### src/rtl/axi_pkg.sv
// axi_pkg: AXI response/burst codes, responder state encoding and shared defaults
package axi_pkg;
  localparam int ID_W_DEF = 8;
  localparam logic [1:0] RESP_OKAY   = 2'b00;
  localparam logic [1:0] RESP_SLVERR = 2'b10;
  localparam logic [1:0] BURST_FIXED = 2'b00;
  localparam logic [1:0] BURST_INCR  = 2'b01;
  localparam logic [1:0] BURST_WRAP  = 2'b10;
  typedef enum logic [2:0] {
    S_IDLE,
    S_RD_CMD,
    S_RD_WAIT,
    S_RD_RESP,
    S_WR_DATA,
    S_WR_RESP
  } state_t;
  // unsupported WRAP bursts and beats wider than the 32-bit port are answered with SLVERR
  function automatic logic resp_err(input logic [1:0] burst, input logic [2:0] size);
    return burst == BURST_WRAP || size > 3'd2;
  endfunction
endpackage

### src/rtl/axi_sram_responder_if.sv
// axi_sram_responder_if: AXI4 ar/r/aw/w/b channels and the word-level SRAM port
// slave modport: responder view (AXI inputs, SRAM command outputs, sram_dout input)
// master modport: initiator plus SRAM-device view
interface axi_sram_responder_if #(
  parameter int ID_W    = 8,
  parameter int SRAM_AW = 20
);
  logic [ID_W-1:0]    ar_id;
  logic [31:0]        ar_addr;
  logic [7:0]         ar_len;
  logic [2:0]         ar_size;
  logic [1:0]         ar_burst;
  logic               ar_valid, ar_ready;
  logic [ID_W-1:0]    r_id;
  logic [31:0]        r_data;
  logic [1:0]         r_resp;
  logic               r_last, r_valid, r_ready;
  logic [ID_W-1:0]    aw_id;
  logic [31:0]        aw_addr;
  logic [7:0]         aw_len;
  logic [2:0]         aw_size;
  logic [1:0]         aw_burst;
  logic               aw_valid, aw_ready;
  logic [31:0]        w_data;
  logic [3:0]         w_strb;
  logic               w_last, w_valid, w_ready;
  logic [ID_W-1:0]    b_id;
  logic [1:0]         b_resp;
  logic               b_valid, b_ready;
  logic [SRAM_AW-1:0] sram_addr;
  logic [31:0]        sram_din, sram_dout;
  logic               sram_en, sram_re, sram_we;
  logic [3:0]         sram_wmask;
  modport slave (
    input  ar_id, ar_addr, ar_len, ar_size, ar_burst, ar_valid, r_ready,
    input  aw_id, aw_addr, aw_len, aw_size, aw_burst, aw_valid,
    input  w_data, w_strb, w_last, w_valid, b_ready, sram_dout,
    output ar_ready, r_id, r_data, r_resp, r_last, r_valid, aw_ready, w_ready,
    output b_id, b_resp, b_valid,
    output sram_addr, sram_din, sram_en, sram_re, sram_we, sram_wmask
  );
  modport master (
    output ar_id, ar_addr, ar_len, ar_size, ar_burst, ar_valid, r_ready,
    output aw_id, aw_addr, aw_len, aw_size, aw_burst, aw_valid,
    output w_data, w_strb, w_last, w_valid, b_ready, sram_dout,
    input  ar_ready, r_id, r_data, r_resp, r_last, r_valid, aw_ready, w_ready,
    input  b_id, b_resp, b_valid,
    input  sram_addr, sram_din, sram_en, sram_re, sram_we, sram_wmask
  );
endinterface

### src/rtl/axi_burst_addr.sv
// axi_burst_addr: next beat address for FIXED/INCR bursts (WRAP advances like INCR)
// addr/size/burst: current beat address and burst attributes; next: following beat address
module axi_burst_addr
  import axi_pkg::*;
(
  input  logic [31:0] addr,
  input  logic [2:0]  size,
  input  logic [1:0]  burst,
  output logic [31:0] next
);
  assign next = burst == BURST_FIXED ? addr : addr + (32'd1 << size);
endmodule

### src/rtl/axi_sram_responder.sv
// axi_sram_responder: AXI4 slave serving one read or write burst at a time on a word-wide SRAM port
// clk, reset: system clock and synchronous active-high reset
// bus: AXI4 ar/r/aw/w/b channels plus sram_* command/data port (slave modport)
module axi_sram_responder
  import axi_pkg::*;
#(
  parameter int ID_W    = ID_W_DEF,
  parameter int RD_WAIT = 1,
  parameter int SRAM_AW = 20
) (
  input logic clk,
  input logic reset,
  axi_sram_responder_if.slave bus
);
  state_t state, state_nx;
  logic rr, err, pend, done;
  logic [ID_W-1:0] id;
  logic [31:0] addr, addr_nx, rdata, din;
  logic [7:0] len, beat, wcnt;
  logic [2:0] size;
  logic [1:0] burst;
  logic [3:0] mask;
  logic ar_hs, aw_hs, r_hs, w_hs, b_hs, both, last_wait;
  axi_burst_addr u_addr (.addr(addr), .size(size), .burst(burst), .next(addr_nx));
  // rr=1 favours the write channel; it is consulted only when both address channels compete
  assign both      = bus.ar_valid && bus.aw_valid;
  assign ar_hs     = state == S_IDLE && bus.ar_valid && !(bus.aw_valid && rr);
  assign aw_hs     = state == S_IDLE && bus.aw_valid && !(bus.ar_valid && !rr);
  assign r_hs      = bus.r_valid && bus.r_ready;
  assign w_hs      = bus.w_ready && bus.w_valid;
  assign b_hs      = bus.b_valid && bus.b_ready;
  assign last_wait = wcnt == 8'(RD_WAIT - 1);
  assign bus.ar_ready   = ar_hs;
  assign bus.aw_ready   = aw_hs;
  assign bus.r_valid    = state == S_RD_RESP;
  assign bus.r_last     = bus.r_valid && beat == len;
  assign bus.r_resp     = bus.r_valid && err ? RESP_SLVERR : RESP_OKAY;
  assign bus.r_id       = id;
  assign bus.r_data     = rdata;
  assign bus.w_ready    = state == S_WR_DATA && !done;
  assign bus.b_valid    = state == S_WR_RESP;
  assign bus.b_resp     = bus.b_valid && err ? RESP_SLVERR : RESP_OKAY;
  assign bus.b_id       = id;
  assign bus.sram_re    = state == S_RD_CMD || state == S_RD_WAIT;
  assign bus.sram_we    = state == S_WR_DATA && pend;
  assign bus.sram_en    = bus.sram_re || bus.sram_we;
  assign bus.sram_addr  = addr[SRAM_AW+1:2];
  assign bus.sram_din   = din;
  assign bus.sram_wmask = mask;
  always_comb begin
    state_nx = state;
    case (state)
      S_IDLE:    state_nx = ar_hs ? S_RD_CMD : aw_hs ? S_WR_DATA : S_IDLE;
      S_RD_CMD:  state_nx = S_RD_WAIT;
      S_RD_WAIT: state_nx = last_wait ? S_RD_RESP : S_RD_WAIT;
      S_RD_RESP: state_nx = !r_hs ? S_RD_RESP : bus.r_last ? S_IDLE : S_RD_CMD;
      S_WR_DATA: state_nx = done ? S_WR_RESP : S_WR_DATA;
      S_WR_RESP: state_nx = b_hs ? S_IDLE : S_WR_RESP;
      default:   state_nx = S_IDLE;
    endcase
  end
  always_ff @(posedge clk) begin
    if (reset) begin
      state <= S_IDLE;
      rr    <= 1'b0;
      err   <= 1'b0;
      pend  <= 1'b0;
      done  <= 1'b0;
      id    <= '0;
      addr  <= '0;
      rdata <= '0;
      din   <= '0;
      len   <= '0;
      beat  <= '0;
      wcnt  <= '0;
      size  <= '0;
      burst <= '0;
      mask  <= '0;
    end else begin
      state <= state_nx;
      wcnt  <= state == S_RD_WAIT ? wcnt + 8'd1 : 8'd0;
      pend  <= w_hs;
      if (ar_hs || aw_hs) begin
        id    <= ar_hs ? bus.ar_id : bus.aw_id;
        addr  <= ar_hs ? bus.ar_addr : bus.aw_addr;
        len   <= ar_hs ? bus.ar_len : bus.aw_len;
        size  <= ar_hs ? bus.ar_size : bus.aw_size;
        burst <= ar_hs ? bus.ar_burst : bus.aw_burst;
        err   <= ar_hs ? resp_err(bus.ar_burst, bus.ar_size) : resp_err(bus.aw_burst, bus.aw_size);
        beat  <= '0;
        done  <= 1'b0;
        // a lone request leaves the pointer alone so it cannot steal the next tie
        if (both) rr <= !rr;
      end
      if (state == S_RD_WAIT && last_wait) rdata <= bus.sram_dout;
      if (r_hs && !bus.r_last) begin
        beat <= beat + 8'd1;
        addr <= addr_nx;
      end
      // the beat count, not w_last, ends the burst; a disagreeing w_last only poisons the response
      if (w_hs) begin
        din  <= bus.w_data;
        mask <= bus.w_strb;
        beat <= beat + 8'd1;
        done <= beat == len;
        err  <= err || (bus.w_last != (beat == len));
      end
      // the write address advances as each registered command is issued
      if (bus.sram_we) addr <= addr_nx;
    end
  end
endmodule

### src/flat_wrapper.sv
// flat-port wrapper written by rule: the top's interface ports become plain ports
module axi_sram_responder_flat import axi_pkg::*;
#(
  parameter int ID_W    = ID_W_DEF,
  parameter int RD_WAIT = 1,
  parameter int SRAM_AW = 20
)
  (clk, reset, bus_ar_id, bus_ar_addr, bus_ar_len, bus_ar_size, bus_ar_burst, bus_ar_valid, bus_r_ready, bus_aw_id, bus_aw_addr, bus_aw_len, bus_aw_size, bus_aw_burst, bus_aw_valid, bus_w_data, bus_w_strb, bus_w_last, bus_w_valid, bus_b_ready, bus_sram_dout, bus_ar_ready, bus_r_id, bus_r_data, bus_r_resp, bus_r_last, bus_r_valid, bus_aw_ready, bus_w_ready, bus_b_id, bus_b_resp, bus_b_valid, bus_sram_addr, bus_sram_din, bus_sram_en, bus_sram_re, bus_sram_we, bus_sram_wmask);
  axi_sram_responder_if #(.ID_W(ID_W), .SRAM_AW(SRAM_AW)) bus_i ();
  input logic clk;
  input logic reset;
  input wire logic [$bits(bus_i.ar_id)-1:0] bus_ar_id;
  input wire logic [$bits(bus_i.ar_addr)-1:0] bus_ar_addr;
  input wire logic [$bits(bus_i.ar_len)-1:0] bus_ar_len;
  input wire logic [$bits(bus_i.ar_size)-1:0] bus_ar_size;
  input wire logic [$bits(bus_i.ar_burst)-1:0] bus_ar_burst;
  input wire logic [$bits(bus_i.ar_valid)-1:0] bus_ar_valid;
  input wire logic [$bits(bus_i.r_ready)-1:0] bus_r_ready;
  input wire logic [$bits(bus_i.aw_id)-1:0] bus_aw_id;
  input wire logic [$bits(bus_i.aw_addr)-1:0] bus_aw_addr;
  input wire logic [$bits(bus_i.aw_len)-1:0] bus_aw_len;
  input wire logic [$bits(bus_i.aw_size)-1:0] bus_aw_size;
  input wire logic [$bits(bus_i.aw_burst)-1:0] bus_aw_burst;
  input wire logic [$bits(bus_i.aw_valid)-1:0] bus_aw_valid;
  input wire logic [$bits(bus_i.w_data)-1:0] bus_w_data;
  input wire logic [$bits(bus_i.w_strb)-1:0] bus_w_strb;
  input wire logic [$bits(bus_i.w_last)-1:0] bus_w_last;
  input wire logic [$bits(bus_i.w_valid)-1:0] bus_w_valid;
  input wire logic [$bits(bus_i.b_ready)-1:0] bus_b_ready;
  input wire logic [$bits(bus_i.sram_dout)-1:0] bus_sram_dout;
  output wire logic [$bits(bus_i.ar_ready)-1:0] bus_ar_ready;
  output wire logic [$bits(bus_i.r_id)-1:0] bus_r_id;
  output wire logic [$bits(bus_i.r_data)-1:0] bus_r_data;
  output wire logic [$bits(bus_i.r_resp)-1:0] bus_r_resp;
  output wire logic [$bits(bus_i.r_last)-1:0] bus_r_last;
  output wire logic [$bits(bus_i.r_valid)-1:0] bus_r_valid;
  output wire logic [$bits(bus_i.aw_ready)-1:0] bus_aw_ready;
  output wire logic [$bits(bus_i.w_ready)-1:0] bus_w_ready;
  output wire logic [$bits(bus_i.b_id)-1:0] bus_b_id;
  output wire logic [$bits(bus_i.b_resp)-1:0] bus_b_resp;
  output wire logic [$bits(bus_i.b_valid)-1:0] bus_b_valid;
  output wire logic [$bits(bus_i.sram_addr)-1:0] bus_sram_addr;
  output wire logic [$bits(bus_i.sram_din)-1:0] bus_sram_din;
  output wire logic [$bits(bus_i.sram_en)-1:0] bus_sram_en;
  output wire logic [$bits(bus_i.sram_re)-1:0] bus_sram_re;
  output wire logic [$bits(bus_i.sram_we)-1:0] bus_sram_we;
  output wire logic [$bits(bus_i.sram_wmask)-1:0] bus_sram_wmask;
  assign bus_i.ar_id = bus_ar_id;
  assign bus_i.ar_addr = bus_ar_addr;
  assign bus_i.ar_len = bus_ar_len;
  assign bus_i.ar_size = bus_ar_size;
  assign bus_i.ar_burst = bus_ar_burst;
  assign bus_i.ar_valid = bus_ar_valid;
  assign bus_i.r_ready = bus_r_ready;
  assign bus_i.aw_id = bus_aw_id;
  assign bus_i.aw_addr = bus_aw_addr;
  assign bus_i.aw_len = bus_aw_len;
  assign bus_i.aw_size = bus_aw_size;
  assign bus_i.aw_burst = bus_aw_burst;
  assign bus_i.aw_valid = bus_aw_valid;
  assign bus_i.w_data = bus_w_data;
  assign bus_i.w_strb = bus_w_strb;
  assign bus_i.w_last = bus_w_last;
  assign bus_i.w_valid = bus_w_valid;
  assign bus_i.b_ready = bus_b_ready;
  assign bus_i.sram_dout = bus_sram_dout;
  assign bus_ar_ready = bus_i.ar_ready;
  assign bus_r_id = bus_i.r_id;
  assign bus_r_data = bus_i.r_data;
  assign bus_r_resp = bus_i.r_resp;
  assign bus_r_last = bus_i.r_last;
  assign bus_r_valid = bus_i.r_valid;
  assign bus_aw_ready = bus_i.aw_ready;
  assign bus_w_ready = bus_i.w_ready;
  assign bus_b_id = bus_i.b_id;
  assign bus_b_resp = bus_i.b_resp;
  assign bus_b_valid = bus_i.b_valid;
  assign bus_sram_addr = bus_i.sram_addr;
  assign bus_sram_din = bus_i.sram_din;
  assign bus_sram_en = bus_i.sram_en;
  assign bus_sram_re = bus_i.sram_re;
  assign bus_sram_we = bus_i.sram_we;
  assign bus_sram_wmask = bus_i.sram_wmask;
  axi_sram_responder #(.ID_W(ID_W), .RD_WAIT(RD_WAIT), .SRAM_AW(SRAM_AW)) u_core (.clk(clk), .reset(reset), .bus(bus_i));
endmodule
### config.mk
export PLATFORM = asap7
export DESIGN_NAME = axi_sram_responder_flat
export DESIGN_NICKNAME = d
export VERILOG_FILES = /design/src/rtl/axi_pkg.sv /design/src/rtl/axi_sram_responder_if.sv /design/src/rtl/axi_burst_addr.sv /design/src/rtl/axi_sram_responder.sv /design/src/flat_wrapper.sv
export SDC_FILE = /design/constraint.sdc
export NUM_CORES = 1
export LEC_CHECK = 0
export ABC_CLOCK_PERIOD_IN_PS = 470
export BUFFER_PORTS_ARGS = -buffer_cell BUFx2_ASAP7_75t_R
export CAP_MARGIN = 20
export CORE_ASPECT_RATIO = 0.6
export CORE_UTILIZATION = 55
export CORNER = BC
export DETAILED_ROUTE_END_ITERATION = 8
export GPL_TIMING_DRIVEN = 0
export PLACE_DENSITY = 0.84
export RECOVER_POWER = 100
export SYNTH_ARGS = -nofsm -noshare
export SYNTH_HDL_FRONTEND = slang
export SYNTH_HIERARCHICAL = 1
export SYNTH_MINIMUM_KEEP_SIZE = 0
export SYNTH_SLANG_ARGS = --single-unit
### constraint.sdc
# times in ps, capacitances in fF
create_clock -name clk -period 470 [get_ports clk]
set_input_delay 23.5 -clock clk [delete_from_list [all_inputs] [get_ports clk]]
set_output_delay 23.5 -clock clk [all_outputs]
set_load 0.5 [all_outputs]
# [Word level (Yosys, flattened, before mapping)]
# Index checks and enable logic that the tools add are counted.
# W data, S select, Z words.
[classes] add_sub_neg=3 magnitude_cmp=2 eq_ne=9 shift=1 n_mux=27 bitwise=1 reduce_logical=36
[op_table] cell="$mux W32" n=5
[op_table] cell="$mux W8" n=5
[op_table] cell="$add A32 B32 Y32" n=1
[op_table] cell="$shl A1 B3 Y32 const A" n=1
[op_table] cell="$pmux W3 S6" n=1
[op_table] cell="$logic_and A1 B1 Y1" n=17
[op_table] cell="$add A8 B1 Y8 const B" n=2
[op_table] cell="$mux W3" n=5
[op_table] cell="$eq A8 B8 Y1" n=1
[op_table] cell="$logic_not A8 Y1" n=1
[op_table] cell="$mux W1" n=8
[op_table] cell="$eq A3 B2 Y1 const B" n=2
[op_table] cell="$eq A3 B3 Y1 const B" n=2
[op_table] cell="$gt A3 B2 Y1 const B" n=2
[op_table] cell="$logic_or A1 B1 Y1" n=6
[op_table] cell="$mux W2" n=3
[op_table] cell="$reduce_bool A3 Y1" n=2
[op_table] cell="$logic_not A1 Y1" n=5
[op_table] cell="$eq A2 B2 Y1 const B" n=2
[op_table] cell="$eq A3 B1 Y1 const B" n=1
[op_table] cell="$logic_not A3 Y1" n=1
[op_table] cell="$logic_not A2 Y1" n=1
[op_table] cell="$reduce_and A2 Y1" n=1
[op_table] cell="$reduce_bool A2 Y1" n=1
[op_table] cell="3 further kinds" n=3
[totals] ff_bits=144 out_inout_bits=117 wordCells=94

# [Depth between registers and ports, before layout]
# Gate-level depths: netlist of run 1.
[depth] depth_word=8 depth_mapped=14

# [Modules after synthesis]
# The synthesis of run 1 kept the hierarchy.
[modules_own_cells] mod="axi_sram_responder" n_inst=1 cells_each=888 area_each_um2=111.391
[modules_own_cells] mod="axi_burst_addr" n_inst=1 cells_each=174 area_each_um2=18.721

# [Least setup slack after synthesis of run 1]
# No wires, ideal clock.
[synth_path] path_type="register to register" start="reg u_core.size[0]" end="reg u_core.addr[20]" setup_ps=15.1 arrival_ps=300.2 setup_slack_ps=154.6 stages_incl_launch_ff=15 path_buffers=3 period_less_slack_ps=315.4 path_cell_list="DFFHQNx1 INVx1 BUFx6f BUFx6f OR4x1 FAx1 AO21x1 AO33x2 AO32x1 AOI21x1 BUFx3 OR3x1 XNOR2x2 OA21x2 OA31x2"
[synth_between] elab_chain_len=5
[synth_rtl] item="from (decl)" line="axi_sram_responder.sv:20" text="logic [2:0] size;"
[synth_rtl] item="from (signal assigned)" line="axi_sram_responder.sv:87" text="size <= ar_hs ? bus.ar_size : bus.aw_size;"
[synth_rtl] item="$shl A1 B3 Y32 (*)" line="axi_burst_addr.sv:11" text="assign next = burst == BURST_FIXED ? addr : addr + (32'd1 << size);"
[synth_rtl] item="$add A32 B32 Y32 (*)" line="axi_burst_addr.sv:11"
[synth_rtl] item="$mux W32 (*)" line="axi_burst_addr.sv:11"
[synth_rtl] item="named net u_core.addr_nx[20]" line="axi_sram_responder.sv:18" text="logic [31:0] addr, addr_nx, rdata, din;"
[synth_rtl] item="$mux W32" line="axi_sram_responder.sv:96" text="if (r_hs && !bus.r_last) begin"
[synth_rtl] item="$mux W32 (*)" line="axi_sram_responder.sv:109" text="if (bus.sram_we) addr <= addr_nx;"
[synth_rtl] item="to (signal assigned)" line="axi_sram_responder.sv:85" text="addr <= ar_hs ? bus.ar_addr : bus.aw_addr;"
[synth_rtl] item="to (signal assigned)" line="axi_sram_responder.sv:98" text="addr <= addr_nx;"
[synth_rtl] item="to (signal assigned)" line="axi_sram_responder.sv:109"
[synth_rtl] item="to (decl)" line="axi_sram_responder.sv:18"
# The timed path passes the listed nets; every way through them passes the cells marked *.
# A chain may end at the register's enable or synchronous reset.

# [Final worst setup path of run 1]
[layout_path] start="reg u_core.size[1]" end="reg u_core.addr[16]"
# The elaborated chain is that of the path after synthesis.

==> run summary, run 1 <==
Final critical-path share of the clock period = 71.7%
Total Neg Setup Slack = 0 ps
Worst reg2reg endpoint = u_core/addr[16]
Clock buffers created by TritonCTS = 17
Peak VDD IR = 4.44 mV
Number of input and output port buffers inserted = 275
Fraction of layout cells with a size suffix above 1 = 62.0%
Die Footprint = 277 sq um
Buffer type at the clock tree root = BUFx4
Logic depth of the worst register-to-register path = 13
Standard cell area after detailed placement = 139 sq um
Iteration-0 DRC Markers = 291
Final instance count without filler cells = 1535
Startpoint class of the critical path = register
Global placement routability congestion = 0.607
Detailed placement HPWL = 2450 microns
Initial Util = 56.2%
Average footprint of a synthesized cell = 0.122 sq um
RSZ-0062 raised after global routing = no
Fin. Hold Viols = 0
Total routed wire length on the M2 layer = 1230 microns
Clock network latency to the later pin of the worst-skew pair = 62 ps
Power density normalized to cell area = 11200 nW/um^2
Core area = 208 sq um
Overall track demand over capacity in global routing = 14.5%
Per-cell routed wire length = 2.21 microns
Max Fclk = 2970 MHz
Crit Path Class = reg -> reg
Number of rows in the core area = 41
Io pins = 299
Pin count of the biggest net entering global routing = 17
H-tree depth = 4
Run status = complete, no violations
Die X-Extent = 20.8 microns
Number of instances in the synthesized netlist = 959
Net count, final = 1624
M3 Wirelength = 1450 microns
Finish-stage setup viols = 0
Endpoint kind of the worst setup timing path = register
Classification of the worst-slack hold path = in -> reg
Clock tree from TritonCTS = done
Clock transition time at the flip-flop clock pins of the worst setup and hold paths = 11 ps
Max Root-Sink Buffers = 2
Launch instance of the worst register-to-register path = u_core/size[1]
Min Clock Period, post-route = 337 ps
Routed wire length = 3390 microns
Slew at the pin closest to its max-slew limit = 65.3 ps
Number of iterations in the first detailed-routing pass = 4
Clock sink total = 134
Routed length on M4 = 562 microns
Area growth from synthesis to final layout = 35.5%
Number of vias in the routed layout = 11100
Final std cell area, no fill = 158 sq um
CP Data Required Time = 523 ps
Min-Delay Startpoint = bus_aw_id[6]
Die outline height = 13.3 microns
Leakage power figure = 111 nW
Max-slew violation count = 0
Antenna diode count = 0
Global route total overflow = 0
Global-route wire length before repair = 5150 microns
Final antenna-violating net count = 0
Routed via count divided by cell count = 7.25
Max-cap viol count = 0
Drc violations = 0
Synthesized area = 117 sq um
Yosys warnings = 34
Cells after DPL = 1317
Crit Path Max Fanout = 10
Vias in the first global route = 10200
Headroom to the max-slew limit = 79.6%
Endpoint of the worst hold path = u_core/bus.b_id[6]
Crit path DAT = 390 ps
Hold Crit Depth = 4
Worst clock skew on the final layout = 3.78 ps
Setup slack of the most critical reg-to-reg path = 133 ps
-- metal layers --
| layer | share of wire, % | vias to the layer above | GRT usage, % |
|---|---|---|---|
| M2 | 36 | 5668 | 35.1 |
| M1 | - | 4215 | - |
| M7 | 0 | - | 0 |
| M4 | 17 | 166 | 5.61 |
| M5 | 4.4 | 0 | 4.64 |
| M6 | 0 | 0 | 0 |
| M3 | 43 | 1078 | 26.0 |
-- cells in the final DEF, fill, tap and decap left out, types with 22 or more instances in the layout --
| cell type | count |
|---|---|
| OA21x2 | 36 |
| AND2x2 | 32 |
| AND3x1 | 33 |
| OA211x2 | 103 |
| OR2x2 | 61 |
| AO21x1 | 62 |
| OR3x1 | 40 |
| DFFHQNx1 | 134 |
| NAND2x1 | 23 |
| BUFx2 | 560 |
| NOR2x1 | 22 |
| AND4x1 | 37 |
| INVx1 | 131 |
-- sequential cells by signal, summed over array words and instances (netlist names) --
name                   count
u_core/pend                1
u_core/done                1
u_core/err                 1
u_core/bus.sram_din       32
u_core/wcnt                8
u_core/bus.r_data         32
u_core/bus.sram_wmask      4
u_core/len                 8
u_core/size                3
u_core/beat                8
u_core/bus.b_id            8
u_core/addr               22
u_core/state               3
u_core/burst               2
u_core/rr                  1
-- report_power, final --
group	switching, W	leakage (nW)	internal (W)
combinational	0.000299	82.9	0.000374
sequential	0.0000273	21.9	0.000536
clock	0.000191	5.76	0.000342
-- how the worst max path moves through the flow --
| stage | cells after the start | end | from |
|---|---|---|---|
| 6_report | 13 | u_core/addr[16] | u_core/size[1] |
| 4_1_cts | 13 | u_core/addr[16] | u_core/size[2] |
| 2_1_floorplan | 14 | u_core/addr[20] | u_core/size[0] |
| 3_5_place_dp | 13 | u_core/addr[16] | u_core/size[2] |
| 5_1_grt | 13 | u_core/addr[16] | u_core/size[1] |
| 3_3_place_gp | 13 | u_core/addr[16] | u_core/size[2] |
-- area by class of cell --
cell class	count	area, sq um
Multi-Input combinational cell	578	62.4
Fill cell	985	49.6
Sequential cell	134	39.1
Timing Repair Buffer	462	33.7
Buffer	114	8.89
Inverter	132	5.79
Clock buffer	25	5.53
Tap cell	82	2.39
Clock inverter	6	0.539
Tie cell	2	0.0875
-- worst max-delay path: stages (launching register included) --
cell and delay, ps:
DFFHQNx1 36, INVx1 16, BUFx2 29, OR4x1 32
FAx1 27, AO21x1 17, AO33x2 24, AO32x1 28
AOI21x1 15, BUFx2 22, OR3x1 21, XNOR2x2 21
OA21x2 16, OA31x2 19
-- through the flow --
stage                     hold slack [ps]  total power [W]  util [%]  setup WS (ps)
after floorplan                      23.0          0.00105         -            159
after global placement               39.3          0.00119      67.0            137
after detailed placement             39.7          0.00120      67.0            138
after CTS                          0.0387          0.00177      76.4            140
after global routing              0.00671          0.00181      76.2            122
final                                2.74          0.00177      76.2            133
-- timing repair --
action,in CTS,in global routing
hold endpoints to repair,111,2
setup buffers,0,0
hold buffers,185,2
resized for setup,0,0
(Power assumes the default switching activity.)
==> inputs of run 2 (changes only) <==
--- a/config.mk
+++ b/config.mk
@@ -5,15 +5,15 @@
 export SDC_FILE = /design/constraint.sdc
 export NUM_CORES = 1
 export LEC_CHECK = 0
-export ABC_CLOCK_PERIOD_IN_PS = 470
+export ABC_CLOCK_PERIOD_IN_PS = 304
 export BUFFER_PORTS_ARGS = -buffer_cell BUFx2_ASAP7_75t_R
 export CAP_MARGIN = 20
 export CORE_ASPECT_RATIO = 0.6
-export CORE_UTILIZATION = 55
+export CORE_UTILIZATION = 49
 export CORNER = BC
 export DETAILED_ROUTE_END_ITERATION = 8
 export GPL_TIMING_DRIVEN = 0
-export PLACE_DENSITY = 0.84
+export PLACE_DENSITY = 0.8
 export RECOVER_POWER = 100
 export SYNTH_ARGS = -nofsm -noshare
 export SYNTH_HDL_FRONTEND = slang
==> constraint.sdc (replaced) <==
# times in ps, capacitances in fF
create_clock -name clk -period 304 [get_ports clk]
set_input_delay 15.2 -clock clk [delete_from_list [all_inputs] [get_ports clk]]
set_output_delay 15.2 -clock clk [all_outputs]
set_load 0.5 [all_outputs]
==> run 2 against run 1 <==
Against the previous run:
- the flow now finishes with violations (negative setup slack)
- via count is 7.0% higher
- critical path depth is 1 higher
- sequential cell count stayed put
- first-iteration DRC count is 17% higher
- critical path type unchanged
==> run summary, run 2 (synthesis gave the netlist of run 1 again) <==
Endpoint of the worst hold path = u_core/pend
Classification of the worst-slack hold path = in -> reg
Sequential group share of total power = 30.9%
Core area = 236 sq um
Drc violations = 0
Setup crit start = u_core/size[0]
Slowest Stage Delay on Critical Path = 36 ps
Routed via count divided by cell count = 7.06
Violations in the final reports = negative setup slack
Finish-stage setup viols = 3
Gate power share = 40.6%
RSZ-0062 raised after global routing = yes
Max-cap viol count = 0
Io pins = 299
CP Data Required Time = 357 ps
Area growth from synthesis to final layout = 45.0%
Routed wire length = 3690 microns
Crit Path Max Fanout = 5
Fin. Hold Viols = 0
Setup slack of the most critical reg-to-reg path = -6 ps
Power density normalized to cell area = 16600 nW/um^2
Crit Path Class = reg -> reg
Fraction of layout cells with a size suffix above 1 = 65.7%
Antenna diode count = 0
Initial Util = 49.5%
Number of iterations in the first detailed-routing pass = 4
Overall track demand over capacity in global routing = 13.9%
Endpoint kind of the worst setup timing path = register
Die Footprint = 306 sq um
Int Power = 0.00199 W
Number of buffers and inverters on the critical path = 4
Number of vias in the routed layout = 11900
Final critical-path share of the clock period = 102%
Die outline height = 14.0 microns
Crit path DAT = 363 ps
Sw Share = 29.1%
Slowest cell on crit path = DFFHQNx1
Detailed placement HPWL = 2500 microns
Vias in the first global route = 10800
Net count, final = 1770
Clock sink total = 134
Min-Delay Startpoint = bus_w_valid
Pin count of the biggest net entering global routing = 17
Total Neg Setup Slack = -11.4 ps
Worst setup slack before clock tree synthesis = -26.2 ps
Most used cells in the layout excluding fill and tap cells = BUFx2 (692), DFFHQNx1 (134), INVx1 (128)
Peak VDD IR = 5.38 mV
Clock share of power = 28.5%
Clock tree from TritonCTS = done
Headroom to the max-slew limit = 78.4%
Buffer type at the clock tree root = BUFx4
Critical path's top delay family = compound AO/OA/AOI/OAI gates
Iteration-0 DRC Markers = 340
Hold Crit Depth = 5
Number of input and output port buffers inserted = 275
Clock network latency to the later pin of the worst-skew pair = 62 ps
Final antenna-violating net count = 0
Max Root-Sink Buffers = 2
Cell breakdown of the critical path = INVx1 -> BUFx6f -> BUFx12f -> OR4x1 -> FAx1 -> AO21x1 -> AO33x2 -> AO32x1 -> AOI21x1 -> BUFx3 -> OR3x1 -> XNOR2x2 -> OA21x2 -> OA31x2
Worst clock skew on the final layout = 3.56 ps
Launch instance of the worst register-to-register path = u_core/size[0]
Slew at the pin closest to its max-slew limit = 69.2 ps
Switching power = 0.000819 W
Global-route wire length before repair = 5380 microns
Max Fclk = 3230 MHz
Leakage power figure = 119 nW
Logic depth of the worst register-to-register path = 14
Clock transition time at the flip-flop clock pins of the worst setup and hold paths = 11 ps
Clock buffers created by TritonCTS = 17
Startpoint class of the critical path = register
Worst reg2reg endpoint = u_core/addr[20]
Run status = complete, but fails checks
Number of rows in the core area = 44
Min Clock Period, post-route = 310 ps
Per-cell routed wire length = 2.19 microns
H-tree depth = 4
Global route total overflow = 0
Global placement routability congestion = 0.603
Min setup slack post-route = -5.94 ps
Max-slew violation count = 0
Most common library cell in the layout ignoring fill and taps = BUFx2
Die X-Extent = 21.9 microns
run 2: cell types whose count changed in the layout (fill, tap and decap cells not counted), sizes merged:
| cell | before | now |
|---|---|---|
| BUF | 601 | 751 |
| INV | 138 | 134 |
run 2: tightest hold or removal path, delay by kind of cell:
kind | cells | cell delay (ps)
AND/OR/NAND/NOR | 1 | 10
buffers and inverters | 4 | 50
run 2: metrics by stage:
stage	total power, W	instance area [sq um]	util [%]	hold WS [ps]	instances
after global placement	0.00185	140	59.2	30.9	1323
after detailed placement	0.00186	140	59.2	31.4	1323
after CTS	0.00278	166	70.5	-12.0	1635
final	0.00281	170	71.8	2.58	1687
after global routing	0.00288	170	71.8	-0.562	1687
after floorplan	0.00163	117	-	14.7	960
run 2: cell type report:
class	count	area (sq um)
well taps	88	2.57
clock buffers	29	5.72
clock inverters	2	0.175
plain buffers	114	9.07
inverters	132	5.83
fillers	1116	66.6
multi-input cells	578	62.5
repair buffers	608	44.5
flip-flops and latches	134	39.1
tie cells	2	0.0875
run 2: worst max path at each step:
stage,cells after the start,to,slack (ps)
floorplan,14,u_core/addr[20],-6
CTS,14,u_core/addr[20],-7
global placement,14,u_core/addr[16],-24
global route,14,u_core/addr[20],-13
detailed placement,14,u_core/addr[16],-26
finish,14,u_core/addr[20],-6
run 2: power groups by stage:
stage	Clock (W)	Sequential, W	Combinational (W)
floorplan	0	0.000885	0.000741
global placement	0	0.000889	0.000959
detailed placement	0	0.000890	0.000966
CTS	0.000802	0.000870	0.00111
global route	0.000826	0.000874	0.00118
finish	0.000802	0.000871	0.00114
run 2: what timing repair did:
action                     in CTS  in global routing
resized for setup               4                  1
setup buffers                   8                  3
hold buffers                  273                 49
hold endpoints to repair      118                 38
gates cloned                    0                  0
setup endpoints to repair       6                  6
pin swaps                       8                  6
run 2: per-layer routing:
| layer | up-vias | global-route usage [%] | wire length [microns] |
|---|---|---|---|
| M1 | 4508 | - | - |
| M2 | 6131 | 33.3 | 1340 |
| M3 | 1087 | 24.8 | 1630 |
| M4 | 175 | 5.74 | 587 |
| M5 | 4 | 4.22 | 135 |
| M6 | 0 | 0 | 2 |
| M7 | - | 0.0565 | 0 |
